--- config.mk ---
export PLATFORM = asap7
export DESIGN_NAME = hazard_ctrl
export DESIGN_NICKNAME = d
export VERILOG_FILES = /design/src/rtl/cups_pkg.sv /design/src/rtl/hazard_detect.sv /design/src/rtl/hazard_ctrl.sv
export SDC_FILE = /design/constraint.sdc
export NUM_CORES = 1
export LEC_CHECK = 0
export ABC_AREA = 1
export BUFFER_PORTS_ARGS = -buffer_cell BUFx3_ASAP7_75t_R
export CAP_MARGIN = 30
export CORE_MARGIN = 1.2
export CORE_UTILIZATION = 27
export CORNER = BC
export CTS_CLUSTER_SIZE = 30
export DETAILED_ROUTE_END_ITERATION = 6
export SLEW_MARGIN = 20
export SYNTH_ARGS = -nofsm -noshare
export SYNTH_HDL_FRONTEND = slang
export SYNTH_SLANG_ARGS = --single-unit
--- constraint.sdc ---
# times in ps, capacitances in fF
create_clock -name clk -period 323 [get_ports clk]
set_input_delay 0 -clock clk [delete_from_list [all_inputs] [get_ports clk]]
set_output_delay 0 -clock clk [all_outputs]
set_load 1 [all_outputs]
--- src/rtl/cups_pkg.sv ---
`default_nettype none
// +----------------------------------------------------------------------------+
// | cups_pkg                                                                   |
// | Shared definitions for the 16-bit five-stage core hazard logic:            |
// | register-index width, the "no destination" register index and the         |
// | hazard controller state encoding.                                          |
// | Revision: 1.0 - initial release                                            |
// +----------------------------------------------------------------------------+
package cups_pkg;

  localparam int REG_IDX_W = 3;

  // Destination index 0 marks an instruction that writes no register.
  localparam logic [REG_IDX_W-1:0] REG_ZERO = 3'd0;

  typedef enum logic [1:0] {
    RUN        = 2'd0,
    LOAD_STALL = 2'd1,
    MEM_WAIT   = 2'd2
  } state_e;

endpackage
`default_nettype wire

--- src/rtl/hazard_detect.sv ---
`default_nettype none
// +----------------------------------------------------------------------------+
// | hazard_detect                                                              |
// | Combinational load-use comparator. Flags when the instruction in ID reads  |
// | a register that the load currently in EX is about to write.                |
// | Ports:                                                                     |
// |   idRs1, idRs2   in  source register indices of the ID instruction         |
// |   idUse1, idUse2 in  the matching source is actually read                  |
// |   idexR          in  instruction in EX is a load                           |
// |   idexregWrite   in  destination of the EX instruction (0 = none)          |
// |   hazard         out load-use hazard present                               |
// | Revision: 1.0 - initial release                                            |
// +----------------------------------------------------------------------------+
module hazard_detect
  import cups_pkg::*;
(
  input  logic [REG_IDX_W-1:0] idRs1,
  input  logic [REG_IDX_W-1:0] idRs2,
  input  logic                 idUse1,
  input  logic                 idUse2,
  input  logic                 idexR,
  input  logic [REG_IDX_W-1:0] idexregWrite,
  output logic                 hazard
);

  logic load_writes;
  logic src1_hit;
  logic src2_hit;

  assign load_writes = idexR && (idexregWrite != REG_ZERO);
  assign src1_hit    = idUse1 && (idRs1 == idexregWrite);
  assign src2_hit    = idUse2 && (idRs2 == idexregWrite);
  assign hazard      = load_writes && (src1_hit || src2_hit);

endmodule
`default_nettype wire

--- src/rtl/hazard_ctrl.sv ---
`default_nettype none
// +----------------------------------------------------------------------------+
// | hazard_ctrl                                                                |
// | Pipeline hazard controller. Sequences load-use bubbles, taken-branch       |
// | flushes and multi-cycle memory waits; all enables are Mealy outputs of the |
// | current state and inputs. Keeps a saturating stall-cycle counter.          |
// | Ports:                                                                     |
// |   clk, reset          core clock / async active-low reset                  |
// |   idRs1/2, idUse1/2   ID-stage sources                                     |
// |   idexR, idexregWrite EX-stage load flag and destination                   |
// |   exBranchTaken       branch/jump resolved taken in EX                     |
// |   memReq, memReady    MEM-stage handshake                                  |
// |   pcWrite, ifidWrite  PC / IF-ID load enables                              |
// |   ifidFlush           clear IF/ID to a NOP                                 |
// |   idexStall           load a bubble into ID/EX                             |
// |   freeze              hold every pipeline register                         |
// |   memErr              one-cycle pulse on memory timeout                    |
// |   stallCount          saturating stall/flush/freeze cycle count            |
// | Revision: 1.0 - initial release                                            |
// +----------------------------------------------------------------------------+
module hazard_ctrl
  import cups_pkg::*;
#(
  parameter int LOAD_BUBBLES = 1,
  parameter int MEM_TIMEOUT  = 8,
  parameter int STALL_CNT_W  = 16
) (
  input  logic                   clk,
  input  logic                   reset,
  input  logic [REG_IDX_W-1:0]   idRs1,
  input  logic [REG_IDX_W-1:0]   idRs2,
  input  logic                   idUse1,
  input  logic                   idUse2,
  input  logic                   idexR,
  input  logic [REG_IDX_W-1:0]   idexregWrite,
  input  logic                   exBranchTaken,
  input  logic                   memReq,
  input  logic                   memReady,
  output logic                   pcWrite,
  output logic                   ifidWrite,
  output logic                   ifidFlush,
  output logic                   idexStall,
  output logic                   freeze,
  output logic                   memErr,
  output logic [STALL_CNT_W-1:0] stallCount
);

  localparam int                WAIT_W    = $clog2(MEM_TIMEOUT + 1);
  localparam logic [1:0]        BUB_LAST  = 2'(LOAD_BUBBLES);
  localparam logic [WAIT_W-1:0] WAIT_LAST = WAIT_W'(MEM_TIMEOUT);

  state_e                 state_q, state_d;
  logic [1:0]             bub_q, bub_d;
  logic [WAIT_W-1:0]      wait_q, wait_d;
  logic [STALL_CNT_W-1:0] cnt_q, cnt_d;

  logic              hazard;
  logic              mem_busy;
  logic              run_decode;
  logic [1:0]        bub_inc;
  logic [WAIT_W-1:0] wait_inc;

  // Decoded enables before the reset override is applied.
  logic pc_dec, ifid_dec, flush_dec, stall_dec, freeze_dec, err_dec;
  logic any_stall;

  hazard_detect u_detect (
    .idRs1        (idRs1),
    .idRs2        (idRs2),
    .idUse1       (idUse1),
    .idUse2       (idUse2),
    .idexR        (idexR),
    .idexregWrite (idexregWrite),
    .hazard       (hazard)
  );

  assign mem_busy = memReq && !memReady;
  assign bub_inc  = bub_q + 2'd1;
  assign wait_inc = wait_q + WAIT_W'(1);

  always_comb begin
    state_d    = state_q;
    bub_d      = bub_q;
    wait_d     = wait_q;
    pc_dec     = 1'b1;
    ifid_dec   = 1'b1;
    flush_dec  = 1'b0;
    stall_dec  = 1'b0;
    freeze_dec = 1'b0;
    err_dec    = 1'b0;
    run_decode = 1'b0;

    case (state_q)
      RUN: run_decode = 1'b1;

      LOAD_STALL: begin
        pc_dec   = 1'b0;
        ifid_dec = 1'b0;
        if (mem_busy) begin
          // Memory wait overrides the bubble; bubble progress is held.
          freeze_dec = 1'b1;
        end else begin
          stall_dec = 1'b1;
          bub_d     = bub_inc;
          if (bub_inc == BUB_LAST) begin
            state_d = RUN;
            bub_d   = 2'd0;
          end
        end
      end

      MEM_WAIT: begin
        if (!mem_busy) begin
          // Released (or memReq dropped): the pipeline is live again this
          // cycle, so decode branches and hazards as in RUN.
          state_d    = RUN;
          wait_d     = '0;
          run_decode = 1'b1;
        end else if (wait_inc == WAIT_LAST) begin
          err_dec = 1'b1;
          state_d = RUN;
          wait_d  = '0;
        end else begin
          freeze_dec = 1'b1;
          pc_dec     = 1'b0;
          ifid_dec   = 1'b0;
          wait_d     = wait_inc;
        end
      end

      default: state_d = RUN;
    endcase

    if (run_decode) begin
      if (mem_busy) begin
        freeze_dec = 1'b1;
        pc_dec     = 1'b0;
        ifid_dec   = 1'b0;
        wait_d     = WAIT_W'(1);
        state_d    = MEM_WAIT;
      end else if (exBranchTaken) begin
        // The flush squashes the dependent instruction, so no bubble needed.
        flush_dec = 1'b1;
        stall_dec = 1'b1;
        pc_dec    = 1'b1;
      end else if (hazard) begin
        pc_dec    = 1'b0;
        ifid_dec  = 1'b0;
        stall_dec = 1'b1;
        bub_d     = 2'd1;
        if (LOAD_BUBBLES > 1) begin
          state_d = LOAD_STALL;
        end
      end
    end
  end

  assign any_stall = freeze_dec || stall_dec || flush_dec;

  always_comb begin
    cnt_d = cnt_q;
    if (any_stall && (cnt_q != {STALL_CNT_W{1'b1}})) begin
      cnt_d = cnt_q + STALL_CNT_W'(1);
    end
  end

  always_ff @(posedge clk or negedge reset) begin
    if (!reset) begin
      state_q <= RUN;
      bub_q   <= 2'd0;
      wait_q  <= '0;
      cnt_q   <= '0;
    end else begin
      state_q <= state_d;
      bub_q   <= bub_d;
      wait_q  <= wait_d;
      cnt_q   <= cnt_d;
    end
  end

  // While reset is low the pipeline is held with a bubble/NOP injected.
  assign pcWrite    = reset ? pc_dec     : 1'b0;
  assign ifidWrite  = reset ? ifid_dec   : 1'b0;
  assign ifidFlush  = reset ? flush_dec  : 1'b1;
  assign idexStall  = reset ? stall_dec  : 1'b1;
  assign freeze     = reset ? freeze_dec : 1'b0;
  assign memErr     = reset ? err_dec    : 1'b0;
  assign stallCount = cnt_q;

endmodule
`default_nettype wire

Yosys cells after proc, flatten, opt, wreduce, memory -nomap -nowiden
Cells that the tools add are included.
- ROM bits: 0
- memories: 0
- RAM bits: 0
- bits in registers: 24
- logic and storage cells: 79
- bits in latches: 0
- output and inout bits: 22
- input port bits: 17
- $lt $le $gt $ge: 0
- shifts and indexed selects: 0
- add/subtract/negate cells: 3
- bitwise gates (word level): 0
- multipliers: 0
- div/mod/pow operators: 0
- eq/ne operators: 7
- reduce and logical (&&, ||, !) cells: 12
- multiplexer cells: 53
- operators with widths (operator ; count):
    $mux 1 ; 31
    $mux 2 ; 13
    $mux 4 ; 5
    $add 16x1->16 const B ; 1
    $ne 16x16->1 const B ; 1
    $eq 3x3->1 ; 2
    $logic_and 1x1->1 ; 6
    $pmux 1 s2 ; 3
    $pmux 2 s3 ; 1
    $add 4x1->4 const B ; 1
    $eq 2x1->1 const B ; 2
    $eq 4x4->1 const B ; 1
    $logic_or 1x1->1 ; 3
    $reduce_bool 3->1 ; 1
    $add 2x1->2 const B ; 1
    $eq 2x2->1 const B ; 1
    $logic_not 2->1 ; 1
    $logic_not 1->1 ; 1

Depth between registers and ports, before layout
Gate-level depths: netlist (run 1).
- word-level depth: 11
- gate-level depth with buffers: 10
- mapped depth without buffers: 9

Hierarchy
From an unflattened synthesis (run 1), not the netlist that was laid out.
- cell total of the unflattened synthesis: 187
- area total of the unflattened synthesis: 26.084 µm²
- by module, submodules not included (module ; sequential area each (µm²) ; area an instance (µm²) ; cells an instance ; instances):
    hazard_ctrl ; 9.098 ; 24.057 ; 170 ; 1
    hazard_detect ; 0.000 ; 2.027 ; 17 ; 1

Worst setup path after synthesis (run 1)
No wires, ideal clock.
- path kind: register to register
- start: reg state_q[1]
- end: reg cnt_q[0], in the netlist stallCount[0]
- setup slack: 116.6 ps
- path buffers: 0
- stages on the path, launching flop included: 9
- required time: 308.3 ps
- arrival time: 191.7 ps
- setup time: 14.7 ps
- period minus slack after synthesis: 206.4 ps
- cells stage by stage: DFFASRHQNx1 INVx2 NOR2x1 AND2x2 AO21x2 INVx2 NAND3x1 NAND2x2 XOR2x2
- cells in the longest elaborated chain, start to end: 9
- elaborated cells between the ends (all ways): 16
- those cells by class: eq/ne (2); mux (10); reduce/logical (4)
- RTL lines (element ; line ; source):
    from (decl) ; hazard_ctrl.sv:52 ; state_e state_q, state_d;
    from (signal assigned) ; hazard_ctrl.sv:174 ; state_q <= state_d;
    $eq 2x1->1 ; hazard_ctrl.sv:93 ; case (state_q)
    $mux 1 ; hazard_ctrl.sv:93 ;
    $mux 1 ; hazard_ctrl.sv:146 ; end else if (hazard) begin
    $mux 1 ; hazard_ctrl.sv:141 ; end else if (exBranchTaken) begin
    $mux 1 ; hazard_ctrl.sv:135 ; if (mem_busy) begin
    $mux 1 ; hazard_ctrl.sv:134 ; if (run_decode) begin
    $logic_or 1x1->1 ; hazard_ctrl.sv:158 ; assign any_stall = freeze_dec || stall_dec || flush_dec;
    $logic_or 1x1->1 (*) ; hazard_ctrl.sv:158 ;
    $logic_and 1x1->1 (*) ; hazard_ctrl.sv:162 ; if (any_stall && (cnt_q != {STALL_CNT_W{1'b1}})) begin
    to (signal assigned) ; hazard_ctrl.sv:177 ; cnt_q <= cnt_d;
    to (decl) ; hazard_ctrl.sv:55 ; logic [STALL_CNT_W-1:0] cnt_q, cnt_d;
Every way passes the cells marked *; elsewhere a longest branch is shown, timed or not.
A chain may end at the register's enable or synchronous reset.

Final worst setup path (run 1)
Same ends and word-level chain as after synthesis.

==> run metrics, run 1 <==
die boundary width between 10 and 15 um; timing-limited maximum frequency ~4100 MHz; slowest library cell on the worst path DFFASRHQNx1_ASAP7_75t_R; cell chosen for the clock root BUFx2_ASAP7_75t_R; cell-by-cell trace of the critical path INVx2 -> NOR2x1 -> AND2x2 -> AO21x2 -> INVx2 -> NAND3x1 -> NAND2x2 -> XOR2x2; portion of the post-synthesis area used by sequential elements 0.321; combined flip-flop and latch cell area 9.10 um^2; headroom to the max-slew limit 0.740; max-slew violation count 0; kind of start point of the critical path register; placed standard-cell area 34.2 um^2; power density of the placed cells 9530 nW/um^2; CP arrival about 270 ps; Setup Total Neg Slack 0 ps; slew of the pin with the lowest slew margin 83.2 ps; vias approximately 1800; final period demand of the worst path about 240 ps; Starting Density 0.279; critical path depth in cells 8; most instantiated library cell after synthesis INVx1_ASAP7_75t_R; Async S/R FF share, synth 1.00; Final setup viols 0; number of sinks handled by clock tree synthesis 24; Die Footprint roughly 160 um^2; share of Yosys cell area claimed by the top area cell type 0.321; count of H-tree levels built during CTS 1; CTS tree built; standby leakage power 19.1 nW; Synth Flop Type DFFASRHQNx1_ASAP7_75t_R; cells taking the most area after synthesis DFFASRHQNx1_ASAP7_75t_R (32%), OAI21x1_ASAP7_75t_R (12%), XOR2x2_ASAP7_75t_R (9.6%); count of final hold-check violations 0; post-cts resize count 0; total M3 wirelength after detailed routing between 200 and 250 um; first-pass GRT wire length 847 um; Worst Path Max Fanout 14; number of instances in the synthesized netlist roughly 210; cell taking the most area after synthesis DFFASRHQNx1_ASAP7_75t_R; via-per-instance ratio between 5 and 6; hold path startpoint idexR; post-CTS setup buffers 0; cell with the most instances on the worst path INVx2_ASAP7_75t_R; type of the most critical hold path in2reg; number of top-level design ports 39; Worst Setup End Kind register; count of distinct cell types in the synthesized netlist 31; worst vdd rail ir drop ~2100 uV; per-instance average area after synthesis approximately 0.14 um^2; post-synthesis register bit count 24; outcome completed; insertion delay of the later-clocked pin in the worst-skew pair around 37 ps; number of buffers added by the clock tree synthesis step 3; maxcap violations 0; Nets between 200 and 300; Crit Reg-Reg Endpoint stallCount[0]$_DFFE_PN0P_; filler instances between 500 and 600; clock transition time at the flip-flop clock pins of the worst setup and hold paths around 30 ps; total gr overflow 0; yosys warns 1; worst setup path endpoint stallCount[0]$_DFFE_PN0P_; Reg2Reg Depth 8; number of buffers and inverters on the critical path 2; final period utilization 0.754; Pwr Total around 330 uW; Detail Route M4 WL between 30 and 40 um; netlist area before placement between 20 and 30 um^2; Max clock buf depth 2; Required @ worst endpoint about 350 ps; placeable core region around 100 um^2; average wire per standard cell approximately 1.4 um; maximum clock skew at final layout ~3.3 ps; area delta synth->final 23.9%; total detailed-routing wirelength around 500 um; M2 Routed Length approximately 200 um; number of port buffers 38; WS Path Type reg2reg; Final Hold Slack 0.948 ps; multi-input combinational cell area 16.8 um^2; violation count after the first detailed-route iteration 22; final instance area approximately 35 um^2; proportion of layout cells with a drive suffix above 1 0.377; aggregate global-route resource usage 0.0394; Final HPWL DP between 300 and 400 um; setup repair after global routing missed its margin no; number of antenna-violating nets in the routed design 0; worst reg-to-reg setup slack between 70 and 80 ps; Max stage delay on crit path between 50 and 60 ps; detailed-router iteration count before antenna repair 2; largest net degree at the start of global routing 25; kind of cell adding the most delay to the critical path simple AND/OR/NAND/NOR gates; reg-to-reg critical path startpoint state_q[1]$_DFF_PN0_; number of DRC violations after detailed routing 0; most frequent cells after synthesis INVx1_ASAP7_75t_R (32), OAI21x1_ASAP7_75t_R (30), DFFASRHQNx1_ASAP7_75t_R (24); die height ~13 um; Row Count 37; vias in the first global route ~1800; worst setup path start state_q[1]$_DFF_PN0_; diode insertion count for antenna repair 0; placer's final routability congestion estimate between 0.5 and 0.6; hold buffers post-CTS 9
where the power goes:
group	internal (mW)	switching (mW)	leakage [nW]
sequential	0.105	0.0232	2.58
clock	0.0128	0.0340	0.130
combinational	0.0834	0.0762	16.4
total	0.201	0.133	19.1
per-layer routing:
layer | share of wire | track usage | vias to the layer above
M1 | - | - | 755
M2 | 0.40 | 0.0851 | 997
M3 | 0.49 | 0.0796 | 71
M4 | 0.074 | 0.0142 | 21
M5 | 0.034 | 0.0129 | 0
M6 | 0 | 0 | 0
M7 | 0 | 0 | -
area by class of cell:
cell class                      instances  area share
Clock buffer                            3     0.00623
Tap cell                               74      0.0615
Sequential cell                        24       0.259
Inverter                               39      0.0515
Multi-Input combinational cell        139       0.478
Tie cell                               24      0.0299
Timing Repair Buffer                   47       0.113
cells in the final DEF (no fill, tap or decap), types with 2 or more instances in the layout:
cell type and n:
OA21x2_ASAP7_75t_R 3, TIEHIx1_ASAP7_75t_R 24, NOR3x2_ASAP7_75t_R 2, NAND2x1_ASAP7_75t_R 22
OAI21x1_ASAP7_75t_R 30, NAND3x2_ASAP7_75t_R 2, NOR2x1_ASAP7_75t_R 18, DFFASRHQNx1_ASAP7_75t_R 24
AND2x2_ASAP7_75t_R 8, XNOR2x2_ASAP7_75t_R 5, NAND2x2_ASAP7_75t_R 2, BUFx3_ASAP7_75t_R 38
OR3x1_ASAP7_75t_R 2, NAND3x1_ASAP7_75t_R 5, NOR2x2_ASAP7_75t_R 7, INVx1_ASAP7_75t_R 32
INVx2_ASAP7_75t_R 7, XOR2x2_ASAP7_75t_R 17, BUFx2_ASAP7_75t_R 12, AO21x1_ASAP7_75t_R 6
AOI21x1_ASAP7_75t_R 2
worst register-to-register path, stage delays in order, from the launching register on:
cell                     delay, ps
DFFASRHQNx1_ASAP7_75t_R         59
INVx2_ASAP7_75t_R               16
NOR2x1_ASAP7_75t_R              17
AND2x2_ASAP7_75t_R              21
AO21x2_ASAP7_75t_R              24
INVx2_ASAP7_75t_R                8
NAND3x1_ASAP7_75t_R             13
NAND2x2_ASAP7_75t_R             38
XOR2x2_ASAP7_75t_R              36
worst min-delay path by stage:
stage | end | slack (ps) | cells after the start
finish | bub_q[1]$_DFF_PN0_ | 0.9 | 5
global route | bub_q[1]$_DFF_PN0_ | 2 | 5
CTS | bub_q[1]$_DFF_PN0_ | 0.2 | 5
detailed placement | stallCount[6]$_DFFE_PN0P_ | 8 | 1
global placement | stallCount[6]$_DFFE_PN0P_ | 8 | 1
floorplan | bub_q[0]$_DFF_PN0_ | -17 | 0
stage by stage:
step           setup slack, ps  utilization  instances
2_1_floorplan              117            -        230
3_3_place_gp              87.2        0.337        338
3_5_place_dp              86.5        0.337        338
4_1_cts                   81.1        0.346        350
5_1_grt                   70.9        0.346        350
6_report                  79.3        0.346        350
logic make-up after synthesis:
logic type | Yosys count | synth area share
other | 1 | 0.00154
DFF | 24 | 0.321
AOI/OAI and AO/OA | 45 | 0.181
and+or+nand+nor | 72 | 0.287
buffers and inverters | 43 | 0.0849
xor gates and xnor gates | 22 | 0.125
flip-flops by register name (all words and copies together) (netlist names):
register    count
state_q         2
stallCount     16
bub_q           2
wait_q          4
Power figures use the tool's default switching activity.
==> inputs of run 2 (changes only) <==
==> constraint.sdc (replaced) <==
# times in ps, capacitances in fF
create_clock -name clk -period 250 [get_ports clk]
set_input_delay 0 -clock clk [delete_from_list [all_inputs] [get_ports clk]]
set_output_delay 0 -clock clk [all_outputs]
set_load 1 [all_outputs]
==> run 2 against run 1 <==
Against the previous run:
- clock skew is 0.53 ps higher
- global-route usage is 0.12 points higher
- flip-flop and latch count stayed put
- register-to-register slack worse by 59 ps
- critical endpoint is now stallCount[14]$_DFFE_PN0P_
- highest routed layer unchanged
==> run metrics, run 2 (synthesis gave the netlist of run 1 again) <==
outcome completed; CTS tree built; Required @ worst endpoint about 280 ps; cell with the most instances on the worst path NOR2x2_ASAP7_75t_R; Worst Setup End Kind register; Row Count 37; largest net degree at the start of global routing 25; vias around 1800; number of top-level design ports 39; number of buffers added by the clock tree synthesis step 3; Final HPWL DP roughly 400 um; worst vdd rail ir drop around 2800 uV; cell chosen for the clock root BUFx2_ASAP7_75t_R; share of total power in sequential cells 0.364; count of H-tree levels built during CTS 1; final cell count without fillers approximately 350; violation count after the first detailed-route iteration 39; maxcap violations 0; power density of the placed cells around 13000 nW/um^2; Pwr Total 454 uW; insertion delay of the later-clocked pin in the worst-skew pair between 30 and 40 ps; commonest non-fill, non-tap cell in the layout BUFx3_ASAP7_75t_R; Worst Path Max Fanout 9; via-per-instance ratio between 5 and 6; vias in the first global route between 1500 and 2000; Nets between 200 and 300; number of port buffers 38; timing-limited maximum frequency between 4000 and 5000 MHz; clock group share of total power 0.176; leading cell types in the layout, fill and taps excluded BUFx3_ASAP7_75t_R (39), INVx1_ASAP7_75t_R (32), OAI21x1_ASAP7_75t_R (30), DFFASRHQNx1_ASAP7_75t_R (24), TIEHIx1_ASAP7_75t_R (24); Max stage delay on crit path about 60 ps; placer's final routability congestion estimate ~0.53; aggregate global-route resource usage 0.0407; final period utilization 0.920; setup repair after global routing missed its margin no; filler instances 514; least setup slack across all paths after layout about 20 ps; Final Hold Slack about 2.3 ps; Psw approximately 180 uW; number of DRC violations after detailed routing 0; P_int between 200 and 300 uW; WS Path Type reg2reg; die boundary width around 13 um; diode insertion count for antenna repair 0; number of placed cells counting well taps 339; kind of start point of the critical path register; number of antenna-violating nets in the routed design 0; flip-flop count of the largest register, all copies and words added 16; share of total power in combinational logic 0.460; first-pass GRT wire length 871 um; count of final hold-check violations 0; placement-stage worst setup slack roughly 23 ps; maximum clock skew at final layout approximately 3.8 ps; final instance area ~35 um^2; detailed-router iteration count before antenna repair 2; headroom to the max-slew limit 0.739; slew of the pin with the lowest slew margin ~84 ps; Max clock buf depth 2; cell-by-cell trace of the critical path NOR2x2 -> NAND2x2 -> NOR2x2 -> NAND3x2 -> NOR2x2 -> NAND3x1 -> NAND2x2 -> BUFx3 -> OAI21x1; number of sinks handled by clock tree synthesis 24; average wire per standard cell ~1.4 um; Final setup viols 0; post-layout util 0.349; die height roughly 13 um; standby leakage power around 19 nW; type of the most critical hold path in2reg; placed standard-cell area approximately 34 um^2; CP arrival between 200 and 300 ps; final period demand of the worst path about 230 ps; placeable core region 101 um^2; total gr overflow 0; clock transition time at the flip-flop clock pins of the worst setup and hold paths between 30 and 40 ps; proportion of layout cells with a drive suffix above 1 0.381; area delta synth->final 24.8%; max-slew violation count 0; Setup Total Neg Slack 0 ps; post-cts resize count 0; Die Footprint around 160 um^2; Starting Density 0.279; total detailed-routing wirelength 510 um; switching portion of total power 0.387; slowest library cell on the worst path DFFASRHQNx1_ASAP7_75t_R
run 2: power by group through the flow:
stage	logic [mW]	clock network [mW]	registers, mW
after floorplan	0.157	0	0.167
after global placement	0.206	0	0.169
after detailed placement	0.207	0	0.169
after CTS	0.211	0.0823	0.166
after global routing	0.220	0.0847	0.167
final	0.209	0.0799	0.165
run 2: metal layers:
layer  wire length [um]  global-route usage  share of wire
M7                    0                   0              0
M6                    0                   0              0
M5                   17              0.0126          0.033
M4                   38              0.0142          0.075
M3                  252              0.0839           0.49
M2                  201              0.0867           0.39
run 2: timing repair:
action / CTS / global route
hold buffers: 9 / 0
endpoints found under the hold margin: 28 / 0
setup buffers: 0 / 0
run 2: cell type report:
type / count / area (um^2) / area share
Tie cell: 24 / 1.05 / 0.0297
Multi-Input combinational cell: 139 / 16.8 / 0.475
Timing Repair Buffer: 48 / 4.07 / 0.115
Tap cell: 74 / 2.16 / 0.0610
Sequential cell: 24 / 9.10 / 0.257
Clock buffer: 4 / 0.394 / 0.0111
Inverter: 39 / 1.81 / 0.0511
run 2: worst max-delay path, delay by kind of cell, from the launching register on:
family / cells / cell delay [ps]
flip-flops: 1 / 61
buffers and inverters: 1 / 26
AO/OA/AOI/OAI: 1 / 13
AND/OR/NAND/NOR: 7 / 113
run 2: worst paths after layout:
kind	start	endpoint	slack, ps	cells after the start
max	stallCount[0]$_DFFE_PN0P_	stallCount[14]$_DFFE_PN0P_	20	9
min	idexR	bub_q[1]$_DFF_PN0_	2	5
max reg2reg	stallCount[0]$_DFFE_PN0P_	stallCount[14]$_DFFE_PN0P_	20	9
min reg2reg	stallCount[15]$_DFFE_PN0P_	stallCount[15]$_DFFE_PN0P_	43	1
max in group asynchronous	reset	bub_q[1]$_DFF_PN0_	219	4
min in group asynchronous	reset	stallCount[7]$_DFFE_PN0P_	6	4
==> inputs of run 3 (changes only) <==
--- a/config.mk
+++ b/config.mk
@@ -16,4 +16,6 @@
 export SLEW_MARGIN = 20
 export SYNTH_ARGS = -nofsm -noshare
 export SYNTH_HDL_FRONTEND = slang
+export SYNTH_HIERARCHICAL = 1
+export SYNTH_MINIMUM_KEEP_SIZE = 0
 export SYNTH_SLANG_ARGS = --single-unit
==> run 3 against run 2 <==
Against the previous run:
- worst setup slack improved by 12 ps
- non-clock buffer count increased by 1
- die area decreased by 6.5%
- hold slack improved by 0.63 ps
- total power fell by 10%
- first-iteration DRC count is 15% higher
- clock skew rose by 0.34 ps
- largest power group unchanged
- largest cell class unchanged
- wire length is 11% lower
- critical endpoint is now stallCount[6]$_DFFE_PN0P_
- via count fell by 8.1%
==> run metrics, run 3 <==
Psw roughly 160 uW; placement-stage worst setup slack between 30 and 40 ps; Max stage delay on crit path roughly 52 ps; average wire per standard cell approximately 1.4 um; share of total power in combinational logic 0.460; Required @ worst endpoint 274 ps; cells taking the most area after synthesis DFFASRHQNx1_ASAP7_75t_R (35%), NAND2x1_ASAP7_75t_R (9.1%), OAI21x1_ASAP7_75t_R (8.0%); area delta synth->final 25.7%; setup repair after global routing missed its margin no; Nets 276; count of H-tree levels built during CTS 1; number of antenna-violating nets in the routed design 0; worst hold path depth 5; M2 Routed Length about 180 um; maximum clock skew at final layout just over 4 ps; Async S/R FF share, synth 1.00; max-slew violation count 0; placer's final routability congestion estimate roughly 0.52; Final Hold Slack around 3 ps; share of Yosys cell area claimed by the top area cell type 0.349; worst vdd rail ir drop around 3400 uV; Die Footprint between 100 and 150 um^2; first-pass GRT wire length between 700 and 800 um; most instantiated library cell after synthesis NAND2x1_ASAP7_75t_R; yosys warns 33; number of instances in the synthesized netlist around 190; Final HPWL DP about 370 um; largest net degree at the start of global routing 25; placeable core region 92.4 um^2; final period utilization 0.873; slew of the pin with the lowest slew margin ~77 ps; CTS tree built; vias in the first global route 1681; Synth Flop Type DFFASRHQNx1_ASAP7_75t_R; number of buffers and inverters on the critical path 2; number of DRC violations after detailed routing 0; Final setup viols 0; die boundary width about 12 um; portion of the post-synthesis area used by sequential elements 0.349; leading cell types in the layout, fill and taps excluded BUFx3_ASAP7_75t_R (40), NAND2x1_ASAP7_75t_R (27), INVx1_ASAP7_75t_R (26), DFFASRHQNx1_ASAP7_75t_R (24), TIEHIx1_ASAP7_75t_R (24); violation count after the first detailed-route iteration between 40 and 50; number of buffers added by the clock tree synthesis step 3; headroom to the max-slew limit 0.761; critical path depth in cells 9; hold buffers post-CTS 8; flip-flop count of the largest register, all copies and words added 16; aggregate global-route resource usage 0.0385; number of sinks handled by clock tree synthesis 24; total detailed-routing wirelength about 450 um; post-synthesis register bit count 24; commonest non-fill, non-tap cell in the layout BUFx3_ASAP7_75t_R; P_int between 200 and 250 uW; post-layout util 0.355; vias about 1700; detailed-router iteration count before antenna repair 2; standby leakage power between 15 and 20 nW; total gr overflow 0; Worst Path Max Fanout 11; type of the most critical hold path in2reg; Worst Setup End Kind register; Detail Route M4 WL around 56 um; per-instance average area after synthesis about 0.14 um^2; kind of cell adding the most delay to the critical path simple AND/OR/NAND/NOR gates; die height about 12 um; Reg2Reg Depth 9; clock transition time at the flip-flop clock pins of the worst setup and hold paths 32 ps; share of total power in sequential cells 0.379; cell-by-cell trace of the critical path INVx2 -> NAND2x2 -> NOR2x2 -> AOI21x1 -> NAND2x1 -> NAND2x2 -> BUFx3 -> NAND2x1 -> OAI21x1; Max clock buf depth 2; Setup Total Neg Slack 0 ps; count of distinct cell types in the synthesized netlist 33; least setup slack across all paths after layout 31.8 ps; via-per-instance ratio 5.15; clock group share of total power 0.161; outcome completed; switching portion of total power 0.399; number of port buffers 38; insertion delay of the later-clocked pin in the worst-skew pair 38 ps; number of top-level design ports 39; CP arrival 242 ps; maxcap violations 0; timing-limited maximum frequency 4580 MHz; final period demand of the worst path roughly 220 ps; kind of start point of the critical path register; total M3 wirelength after detailed routing between 200 and 250 um; most frequent cells after synthesis NAND2x1_ASAP7_75t_R (27), INVx1_ASAP7_75t_R (26), DFFASRHQNx1_ASAP7_75t_R (24); cell taking the most area after synthesis DFFASRHQNx1_ASAP7_75t_R; Starting Density 0.282; power density of the placed cells 12500 nW/um^2; Row Count 35; netlist area before placement ~26 um^2; cell chosen for the clock root BUFx2_ASAP7_75t_R; count of final hold-check violations 0; post-cts resize count 0; post-CTS setup buffers 0; diode insertion count for antenna repair 0; WS Path Type reg2reg; slowest library cell on the worst path DFFASRHQNx1_ASAP7_75t_R; proportion of layout cells with a drive suffix above 1 0.360
-- run 3: cell types whose count changed after synthesis, sizes merged, moves of 3 or more --
cell   delta
AND2      -4
AND3      +3
AND4      +3
AOI21     +3
INV       -5
NAND2     +8
NAND3     -4
NOR2      -7
OAI21    -12
XNOR2     -4
-- run 3: kinds of logic (layout without fill, tap and decap cells) --
| logic type | count (synthesis) | in the layout | share of synthesized area |
|---|---|---|---|
| xor gates and xnor gates | 19 | 19 | 0.120 |
| buffers and inverters | 39 | 87 | 0.0956 |
| and+or+nand+nor | 70 | 70 | 0.281 |
| DFF | 24 | 24 | 0.349 |
| other | 1 | 24 | 0.00168 |
| AOI/OAI and AO/OA | 34 | 34 | 0.153 |
-- run 3: worst reg2reg max path, delay by kind of cell (launching register included) --
kind	cells	stage delay [ps]
AO/OA/AOI/OAI	2	22
flip-flops	1	52
AND/OR/NAND/NOR	5	85
buffers and inverters	2	47
-- run 3: per-layer routing --
metal  up-vias  share of wire  global-route usage
M4          10           0.12              0.0202
M6           0              0                   0
M1         687              -                   -
M7           -              0                   0
M2         911           0.41              0.0903
M3          81           0.45              0.0725
M5           0          0.015             0.00521
-- run 3: through the flow --
| step | cell area [um^2] | power (mW) | cells |
|---|---|---|---|
| finish | 32.8 | 0.409 | 328 |
| global route | 32.8 | 0.426 | 328 |
| CTS | 32.8 | 0.415 | 328 |
| detailed placement | 31.9 | 0.346 | 316 |
| global placement | 31.9 | 0.345 | 316 |
| floorplan | 27.1 | 0.299 | 210 |
-- run 3: path summary, 6_finish.rpt --
kind / start / slack [ps] / end
setup / recovery: state_q[0]$_DFF_PN0_ / 32 / stallCount[6]$_DFFE_PN0P_
hold / removal: exBranchTaken / 3 / bub_q[0]$_DFF_PN0_
setup reg to reg: state_q[0]$_DFF_PN0_ / 32 / stallCount[6]$_DFFE_PN0P_
hold reg to reg: wait_q[1]$_DFF_PN0_ / 45 / wait_q[1]$_DFF_PN0_
max in group asynchronous: reset / 220 / stallCount[8]$_DFFE_PN0P_
min in group asynchronous: reset / 10 / stallCount[14]$_DFFE_PN0P_
-- run 3: final cells by class --
cell class,count,area [um^2]
well taps,70,2.04
fillers,463,59.6
multi-input cells,123,14.4
flip-flops and latches,24,9.10
clock buffers,3,0.219
tie cells,24,1.05
clock inverters,1,0.0729
repair buffers,49,4.23
inverters,34,1.63
-- run 3: power by group through the flow --
| stage | Sequential (mW) | Clock, mW | Combinational, mW |
|---|---|---|---|
| 2_1_floorplan | 0.156 | 0 | 0.144 |
| 4_1_cts | 0.155 | 0.0692 | 0.191 |
| 3_5_place_dp | 0.158 | 0 | 0.188 |
| 3_3_place_gp | 0.158 | 0 | 0.187 |
| 5_1_grt | 0.156 | 0.0723 | 0.198 |
| 6_report | 0.155 | 0.0659 | 0.188 |
